File: src/rtl/switch_debounce_4.sv
// switch_debounce_4: two-flop synchroniser plus per-bit debounce for the four
// slide switches feeding the Gray-to-binary converter (o_sw[n] -> i_swn).
//
// Parameters:
//   DEBOUNCE_CYCLES  number of consecutive mismatching cycles before a bit updates (>= 2)
//   CNT_W            counter width, 2**CNT_W > DEBOUNCE_CYCLES-1
// Ports:
//   i_clk       clock, rising edge
//   i_rst_n     asynchronous active-low reset
//   i_sw        raw switch pins, asynchronous to i_clk
//   i_err_clr   synchronous clear of o_gray_err
//   o_sw        debounced switch word
//   o_change    one-cycle pulse on the first cycle a new o_sw is visible
//   o_gray_err  sticky flag: an o_sw update changed more than one bit
// Configuration:
//   GRAY_STEP_CHECK_EN  when defined, enables the multi-bit-step checker;
//                       otherwise o_gray_err is tied to 0 and i_err_clr is unused.

module switch_debounce_4 #(
    parameter int DEBOUNCE_CYCLES = 250000,
    parameter int CNT_W           = 18
) (
    input  logic       i_clk,
    input  logic       i_rst_n,
    input  logic [3:0] i_sw,
    input  logic       i_err_clr,
    output logic [3:0] o_sw,
    output logic       o_change,
    output logic       o_gray_err
);

    localparam logic [CNT_W-1:0] CNT_LAST = CNT_W'(DEBOUNCE_CYCLES - 1);
    localparam logic [CNT_W-1:0] CNT_ONE  = CNT_W'(1);

    logic [3:0]       sync1_q;
    logic [3:0]       sync2_q;
    logic [CNT_W-1:0] cnt_q [4];
    logic [CNT_W-1:0] cnt_d [4];
    logic [3:0]       sw_q;
    logic [3:0]       sw_d;
    logic             change_q;
    logic             change_d;

    // Synchroniser: plain two-flop chain per bit.
    always_ff @(posedge i_clk or negedge i_rst_n) begin
        if (!i_rst_n) begin
            sync1_q <= 4'b0000;
            sync2_q <= 4'b0000;
        end else begin
            sync1_q <= i_sw;
            sync2_q <= sync1_q;
        end
    end

    // Per-bit debounce: count consecutive mismatches, update on the last one.
    // A match at any point drops the count back to 0, so glitches are discarded.
    always_comb begin
        sw_d = sw_q;
        for (int n = 0; n < 4; n++) begin
            cnt_d[n] = '0;
            if (sync2_q[n] != sw_q[n]) begin
                if (cnt_q[n] == CNT_LAST) begin
                    sw_d[n]  = sync2_q[n];
                    cnt_d[n] = '0;
                end else begin
                    cnt_d[n] = cnt_q[n] + CNT_ONE;
                end
            end
        end
    end

    // One pulse regardless of how many bits move on the same edge.
    always_comb begin
        change_d = (sw_d != sw_q);
    end

    always_ff @(posedge i_clk or negedge i_rst_n) begin
        if (!i_rst_n) begin
            sw_q     <= 4'b0000;
            change_q <= 1'b0;
            for (int n = 0; n < 4; n++) begin
                cnt_q[n] <= '0;
            end
        end else begin
            sw_q     <= sw_d;
            change_q <= change_d;
            for (int n = 0; n < 4; n++) begin
                cnt_q[n] <= cnt_d[n];
            end
        end
    end

    assign o_sw     = sw_q;
    assign o_change = change_q;

`ifdef GRAY_STEP_CHECK_EN
    logic [3:0] flip;
    logic       multi_step;
    logic       gray_err_q;
    logic       gray_err_d;

    // x & (x-1) is non-zero exactly when more than one bit of x is set.
    always_comb begin
        flip       = sw_d ^ sw_q;
        multi_step = |(flip & (flip - 4'd1));
    end

    // A new violation wins over a clear on the same edge.
    always_comb begin
        gray_err_d = gray_err_q;
        if (multi_step) begin
            gray_err_d = 1'b1;
        end else if (i_err_clr) begin
            gray_err_d = 1'b0;
        end
    end

    always_ff @(posedge i_clk or negedge i_rst_n) begin
        if (!i_rst_n) begin
            gray_err_q <= 1'b0;
        end else begin
            gray_err_q <= gray_err_d;
        end
    end

    assign o_gray_err = gray_err_q;
`else
    logic unused_err_clr;

    assign unused_err_clr = i_err_clr;
    assign o_gray_err     = 1'b0;
`endif

endmodule

File: config.mk
export PLATFORM = asap7
export DESIGN_NAME = switch_debounce_4
export DESIGN_NICKNAME = d
export VERILOG_FILES = /design/src/rtl/switch_debounce_4.sv
export SDC_FILE = /design/constraint.sdc
export NUM_CORES = 1
export LEC_CHECK = 0
export BUFFER_PORTS_ARGS = -buffer_cell BUFx2_ASAP7_75t_R
export CORE_ASPECT_RATIO = 0.7
export CORE_MARGIN = 1
export CORE_UTILIZATION = 40
export CORNER = WC
export CTS_BUF_LIST = BUFx8_ASAP7_75t_R
export DETAILED_ROUTE_END_ITERATION = 8
export GPL_TIMING_DRIVEN = 1
export PLACE_DENSITY = 0.68
export SYNTH_ARGS = -nofsm -noshare
export SYNTH_HDL_FRONTEND = slang
export SYNTH_SLANG_ARGS = --single-unit
File: constraint.sdc
# times in ps, capacitances in fF
create_clock -name i_clk -period 490 [get_ports i_clk]
set_input_delay 147 -clock i_clk [delete_from_list [all_inputs] [get_ports i_clk]]
set_output_delay 147 -clock i_clk [all_outputs]
set_load 2 [all_outputs]
==> impl_metrics.json, run 1 <==
{
  "ys.flop_type": "DFFASRHQNx1",
  "ys_warn_count": 1,
  "fin_setup_tns_ps": 0,
  "cts_max_path_buffers": 2,
  "synth_seq_cells": 85,
  "die_w_um": 16.5,
  "p_leak_uw": 0.665,
  "rows": 37,
  "yosysUniqueCellTypes": 26,
  "power_uw": 233,
  "final_cell_mix": "DFFASRHQNx1 (85), TIEHIx1 (85), AND3x1 (50)",
  "start_util_pct": 40.7,
  "wl_m2_um": 430,
  "core_um2": 144,
  "p_per_area_mw_per_mm2": 3380,
  "slew_headroom_pct": 45.5,
  "area_growth_pct": 17.7,
  "slew_violations": 0,
  "die_y_um": 12.1,
  "finalNetCount": 503,
  "fillers": 737,
  "cts_tree": "built",
  "cap_violations": 0,
  "synth_xor_xnor_area_share_pct": 5.55,
  "synthArstFlopShare_pct": 100,
  "rsz0062_at_grt": "false",
  "hpwlAfterDp_um": 671,
  "multiInputGateArea_um2": 24.5,
  "avgSynthCellArea_um2": 0.158,
  "path_class": "reg -> reg",
  "synth_comb_area_leader": "simple AND/OR/NAND/NOR gates",
  "grt-ovfl-total": 0,
  "synth-simple-area-share_pct": 32.5,
  "synthAdderAreaFrac_pct": 0,
  "finalCriticalPeriod_ps": 462,
  "ctsHoldBuffers": 0,
  "place_congestion": 0.544,
  "cts_resized": 0,
  "synth_area_um2": 58.6,
  "cts_buffers": 9,
  "clk_pin_slew_worst_paths_ps": 26,
  "cts_setup_buffers": 0,
  "dr_total_vias": 3651,
  "cp-end-kind": "flop",
  "grt_util_all_layers_pct": 6.15,
  "path_max_fanout": 7,
  "setup-violations-final": 0,
  "drt_iter0_markers": 121,
  "drive_above_1_share_pct": 22.2,
  "wl_um": 944,
  "hold_violations": 0,
  "dr_wl_m4_um": 60,
  "drc": 0,
  "h-tree-depth": 3,
  "fin_cells": 575,
  "die_area_um2": 200,
  "io_buffers": 10,
  "diodes": 0,
  "grt_max_degree": 48,
  "grt_pass1_vias": 3513,
  "start_kind": "flop",
  "clock.fmax_mhz": 2160,
  "seq_area_um2": 32.2,
  "hp-class": "in -> reg",
  "routedWlPerCell_um": 1.64,
  "ant_nets": 0,
  "cts_num_sinks": 85,
  "grt_pass1_wl_mm": 1.62,
  "dp.cells": 559,
  "netlist_instances": 371,
  "crit_required_ps": 536,
  "yosysSeqAreaShare_pct": 55.0,
  "timing.final.crit_share_pct": 94.3,
  "outcome": "complete, no violations",
  "ios": 13,
  "via_per_inst": 6.35,
  "firstDrtPassIters": 4,
  "synth_compound_area_share_pct": 3.76,
  "arrival_ps": 508,
  "peakVddDrop_mv": 1.41,
  "clk_latency_ps": 77,
  "root_buffer": "BUFx8",
  "m3WireLength_um": 439,
  "worst_pin_slew_ps": 175,
  "fin_skew_ps": 5.32
}
-- kinds of logic (layout without fill, tap and decap cells) --
logic type,after synthesis,in the layout
other,2,86
DFF,85,85
buffers and inverters,37,83
xor gates and xnor gates,20,20
AOI/OAI and AO/OA,19,19
and+or+nand+nor,208,208
-- stage by stage --
step	setup WS (ps)	utilization (%)	hold WS [ps]	area (um^2)
finish	27.8	47.9	68.9	69.0
global route	15.8	47.9	63.1	69.0
CTS	27.9	47.9	66.5	69.0
detailed placement	32.0	46.4	72.6	66.8
global placement	34.5	46.4	71.8	66.8
floorplan	19.3	-	67.2	62.3
-- state kept, by name, summed over array words and instances, names as in the netlist --
signal and count:
sync1_q 4, cnt_q 72, o_change 1, sync2_q 4, o_sw 4
-- layout make-up --
cell class,instances,area share [%]
multi-input combinational,247,35.5
tap,74,3.13
inverter,31,1.97
clock buffer,10,2.54
clock inverter,6,0.676
timing repair buffer,36,4.02
tie,86,5.45
sequential,85,46.7
-- worst max-delay path: stages, from the launching register on --
cell,delay (ps)
DFFASRHQNx1,109
OR4x1,81
OR4x1,91
OR3x1,67
XOR2x2,56
AND2x2,28
-- worst paths after layout --
kind	startpoint	to	slack (ps)	cells past startpoint
worst max-delay path	cnt_q[38]	cnt_q[51]	28	5
worst min-delay path	i_sw[1]	sync1_q[1]	69	1
worst max register to register	cnt_q[38]	cnt_q[51]	28	5
worst min register to register	sync1_q[2]	sync2_q[2]	69	1
max in group asynchronous	i_rst_n	sync2_q[2]	257	2
min in group asynchronous	i_rst_n	cnt_q[56]	104	1
-- synthesized netlist by cell type, drive strengths merged, types with 6 or more instances --
cell | instances | area, um^2
BUF | 6 | 0.452
AND3 | 53 | 4.68
AND2 | 20 | 1.81
XNOR2 | 6 | 1.01
NAND2 | 45 | 3.94
OAI21 | 12 | 1.40
OR4 | 18 | 1.84
AND4 | 11 | 1.12
OR3 | 27 | 2.36
INV | 31 | 1.36
XOR2 | 14 | 2.25
OR2 | 16 | 1.40
OR5 | 7 | 0.816
DFFASRHQN | 85 | 32.2
NOR2 | 7 | 0.612
-- per-layer routing --
metal	share of wire, %	vias up	track usage [%]
M7	0	-	0
M6	0	0	0
M5	1.5	0	1.34
M4	6.4	17	2.09
M3	47	125	11.3
M2	46	2080	15.8
M1	-	1429	-
-- report_power, final --
part           internal [uW]  switching (uW)  total [uW]  leakage, uW
Sequential              96.6            1.57        98.3        0.161
Combinational           6.43            12.6        19.5        0.463
Clock                   58.4            56.6         115       0.0401
Power figures use the tool's default switching activity.
==> inputs of run 2 (changes only) <==
Settings changed: REMOVE_ABC_BUFFERS set to 1.
==> run 2 against run 1 <==
Effect of this change: sequential cell count stayed put; utilization decreased by 0.20 points; register-to-register slack better by 3 ps; via count grew 2.9%; clock skew fell by 0.22 ps; critical path depth unchanged; sequential power barely moved; count of clock-buffer cells in the layout shrank 1; total power is 4.0% lower; critical path type unchanged; largest power group unchanged.
==> impl_metrics.json, run 2 (synthesis results as in run 1) <==
{
  "arrival_ps": 510,
  "outcome": "complete, no violations",
  "grt-ovfl-total": 0,
  "drive_above_1_share_pct": 22.2,
  "grt_pass1_vias": 3508,
  "hp-class": "reg -> reg",
  "rows": 37,
  "dr_total_vias": 3758,
  "place_ws_ps": 34.8,
  "start_kind": "flop",
  "slew_headroom_pct": 38.0,
  "finalCriticalPeriod_ps": 460,
  "finalNetCount": 504,
  "final_cell_mix": "DFFASRHQNx1 (85), TIEHIx1 (85), AND3x1 (50)",
  "die_y_um": 12.1,
  "ios": 13,
  "grt_max_degree": 46,
  "regToRegSetupSlack_ps": 30,
  "grt_pass1_wl_mm": 1.63,
  "slew_violations": 0,
  "wl_um": 948,
  "hp-start": "sync1_q[3]",
  "io_buffers": 10,
  "routedWlPerCell_um": 1.65,
  "fin_setup_tns_ps": 0,
  "path_max_fanout": 7,
  "area_growth_pct": 17.2,
  "r2r_start": "cnt_q[2]",
  "cts_buffers": 9,
  "die_area_um2": 200,
  "fin_ws_ps": 30.4,
  "ant_nets": 0,
  "cts_resized": 0,
  "cts_tree": "built",
  "startpoint": "cnt_q[2]",
  "fin_skew_ps": 5.11,
  "cts_max_path_buffers": 2,
  "cts_num_sinks": 85,
  "p_per_area_mw_per_mm2": 3260,
  "largest_reg_flops": 72,
  "start_util_pct": 40.7,
  "ctsHoldBuffers": 0,
  "core_um2": 144,
  "hpwlAfterDp_um": 682,
  "root_buffer": "BUFx8",
  "h-tree-depth": 3,
  "ff2ff_path_depth": 5,
  "die_w_um": 16.5,
  "setup-violations-final": 0,
  "timing.final.crit_share_pct": 93.8,
  "cp-end-kind": "flop",
  "rsz0062_at_grt": "false",
  "hold_path_end": "sync2_q[3]",
  "worst_pin_slew_ps": 198,
  "reg2reg_to": "cnt_q[15]",
  "clk_latency_ps": 77,
  "hold_violations": 0,
  "diodes": 0,
  "crit_required_ps": 540,
  "holdPathStages": 1,
  "clock.fmax_mhz": 2180,
  "clk_pin_slew_worst_paths_ps": 24,
  "grt_util_all_layers_pct": 6.24,
  "firstDrtPassIters": 4,
  "path_class": "reg -> reg",
  "cap_violations": 0,
  "place_congestion": 0.541,
  "p_leak_uw": 0.659,
  "peakVddDrop_mv": 1.28,
  "drt_iter0_markers": 119,
  "top_register": "cnt_q",
  "via_per_inst": 6.55,
  "fillers": 693,
  "cts_setup_buffers": 0,
  "drc": 0
}
## run 2: cell types whose count changed in the layout (fill, tap and decap cells not counted), sizes merged
cell	before	now
INV	37	36
## run 2: final cells by class
class	instances	area, um^2	share of cell area, %
clock buffer	9	1.57	2.29
clock inverter	5	0.350	0.509
inverter	31	1.36	1.97
multi-input combinational	247	24.5	35.7
sequential	85	32.2	46.9
tap	74	2.16	3.14
tie	86	3.76	5.48
timing repair buffer	37	2.77	4.03
## run 2: worst max-delay path by stage
stage	slack (ps)	endpoint	cells after the start
6_report	30	cnt_q[15]	5
3_3_place_gp	40	cnt_q[15]	5
2_1_floorplan	19	cnt_q[32]	5
3_5_place_dp	35	cnt_q[15]	5
4_1_cts	34	cnt_q[15]	5
5_1_grt	23	cnt_q[15]	5
## run 2: power breakdown
part           internal [uW]  switching, uW
combinational           6.38           12.6
clock                   51.6           54.3
sequential              96.6           1.52
## run 2: metal layers
layer | share of wire, % | vias up | track usage (%) | wire length (um)
M5 | 1.6 | 2 | 1.52 | 15
M6 | 0 | 0 | 0 | 0
M2 | 43 | 2149 | 16.0 | 408
M4 | 7.2 | 19 | 2.01 | 68
M3 | 48 | 160 | 11.4 | 454
M7 | 0 | - | 0 | 0
M1 | - | 1428 | - | -
## run 2: metrics by stage
stage / hold WS (ps) / utilization [%] / total power (uW) / area [um^2] / instances
after global placement: 67.8 / 46.4 / 120 / 66.8 / 560
after detailed placement: 67.7 / 46.4 / 120 / 66.8 / 560
after CTS: 64.2 / 47.7 / 226 / 68.7 / 574
after floorplan: 67.2 / - / 113 / 61.8 / 449
after global routing: 64.6 / 47.7 / 232 / 68.7 / 574
final: 63.7 / 47.7 / 224 / 68.7 / 574
## run 2: critical path, stage by stage, from the launching register on
cell and delay (ps):
DFFASRHQNx1 108, OR4x1 78, OR4x1 92, OR3x1 70, XOR2x2 57, AND2x2 28
==> inputs of run 3 (changes only) <==
Settings changed: PLACE_DENSITY 0.68 to 0.66.
Clock period 490 ps to 510 ps, I/O delays scaled along.
==> run 3 against run 2 <==
Effect of this change: fmax shrank 1.6%; largest cell class unchanged; register-to-register slack gained 13 ps; first-iteration DRC count shrank 9.2%; sequential power shrank 3.8%; worst hold slack gained 2.6 ps; clock skew grew 0.43 ps; sequential cell count is the same.
==> impl_metrics.json, run 3 (synthesis results as in run 1) <==
{
  "crit_required_ps": 557,
  "drive_above_1_share_pct": 21.2,
  "p_per_area_mw_per_mm2": 3350,
  "clk_latency_ps": 77,
  "diodes": 0,
  "grt-ovfl-total": 0,
  "critical-path-max-stage-delay_ps": 106,
  "clk_pin_slew_worst_paths_ps": 25,
  "crit_buf_inv": 0,
  "cts_setup_buffers": 0,
  "area_growth_pct": 17.2,
  "place_congestion": 0.550,
  "routedWlPerCell_um": 1.64,
  "grt_pass1_wl_mm": 1.58,
  "grt_util_all_layers_pct": 5.96,
  "timing.final.crit_share_pct": 91.6,
  "rows": 37,
  "grt_pass1_vias": 3465,
  "drc": 0,
  "setup-violations-final": 0,
  "cts_max_path_buffers": 2,
  "worst_pin_slew_ps": 168,
  "power_uw": 230,
  "cts_buffers": 9,
  "top_register": "cnt_q",
  "path_max_fanout": 6,
  "slew_violations": 0,
  "arrival_ps": 514,
  "cp_cell_sequence": "OR5x1 > OR3x1 > OR4x1 > OAI21x1 > AND3x2",
  "grt_max_degree": 44,
  "wl_um": 934,
  "ctsHoldBuffers": 0,
  "dr_wl_m4_um": 71,
  "cp_top_family": "simple AND/OR/NAND/NOR gates",
  "via_per_inst": 6.54,
  "drt_iter0_markers": 108,
  "largest_reg_flops": 72,
  "start_kind": "flop",
  "slowest_stage": "DFFASRHQNx1",
  "io_buffers": 10,
  "whs_ps": 66.4,
  "finalNetCount": 497,
  "m3WireLength_um": 429,
  "final_util_pct": 47.7,
  "final_area_um2": 68.7,
  "ant_nets": 0,
  "path_class": "reg -> reg",
  "outcome": "complete, no violations",
  "h-tree-depth": 3,
  "placedInstanceArea_um2": 66.3,
  "root_buffer": "BUFx8",
  "die_w_um": 16.5,
  "start_util_pct": 40.7,
  "ios": 13,
  "wl_m2_um": 421,
  "fin_setup_tns_ps": 0,
  "cts_tree": "built",
  "dr_total_vias": 3723,
  "clock.fmax_mhz": 2140,
  "cap_violations": 0,
  "cts_resized": 0,
  "finalCriticalPeriod_ps": 467,
  "die_area_um2": 200,
  "hp-class": "reg -> reg",
  "fillers": 731,
  "slew_headroom_pct": 47.6,
  "firstDrtPassIters": 4,
  "die_y_um": 12.1,
  "cts_num_sinks": 85,
  "cp-end-kind": "flop",
  "hpwlAfterDp_um": 655,
  "core_um2": 144,
  "fin_skew_ps": 5.54,
  "final_cell_mix": "DFFASRHQNx1 (85), TIEHIx1 (85), AND3x1 (50)",
  "rsz0062_at_grt": "false",
  "p_leak_uw": 0.659,
  "hold_violations": 0,
  "peakVddDrop_mv": 1.48
}
## run 3: changes by cell type in the layout (fill, tap and decap cells not counted), sizes merged
cell / previous run / this run
BUF: 46 / 42
INV: 36 / 35
## run 3: cell type report
class,instances,area [um^2],area share (%)
Timing Repair Buffer,30,2.33,3.40
Tie cell,86,3.76,5.48
Sequential cell,85,32.2,46.9
Clock inverter,4,0.262,0.382
Tap cell,74,2.16,3.14
Multi-Input combinational cell,247,24.5,35.7
Inverter,31,1.36,1.97
Clock buffer,12,2.10,3.06
## run 3: through the flow
stage / worst slack (ps) / cells
global placement: 51.6 / 553
global route: 34.6 / 569
finish: 43.1 / 569
detailed placement: 50.1 / 553
CTS: 46.0 / 569
floorplan: 39.3 / 449
## run 3: where the power goes
| group | switching (uW) | internal (uW) | leakage [uW] | total (uW) |
|---|---|---|---|---|
| combinational | 11.9 | 6.02 | 0.455 | 18.4 |
| clock | 52.6 | 64.3 | 0.0431 | 117 |
| sequential | 1.60 | 92.8 | 0.161 | 94.6 |
## run 3: worst register-to-register path, delay by kind of cell (launching register included)
| family | cells | stage delay [ps] |
|---|---|---|
| DFF | 1 | 105 |
| and+or+nand+nor | 4 | 309 |
| AOI/OAI and AO/OA | 1 | 24 |
## run 3: layer usage
metal	GRT usage, %	share of wire (%)	vias up
M7	0	0	-
M6	0	0	0
M5	1.27	1.3	0
M4	2.09	7.6	19
M3	10.9	46	162
M2	15.3	45	2124
M1	-	-	1418
## run 3: worst paths after layout
check,to,cells after the start,slack [ps],start
worst min register to register,sync2_q[3],1,66,sync1_q[3]
min in group asynchronous,o_sw[3],1,103,i_rst_n
worst min-delay path,sync2_q[3],1,66,sync1_q[3]
worst max-delay path,cnt_q[70],5,43,cnt_q[57]
worst max register to register,cnt_q[70],5,43,cnt_q[57]
max in group asynchronous,cnt_q[47],2,275,i_rst_n
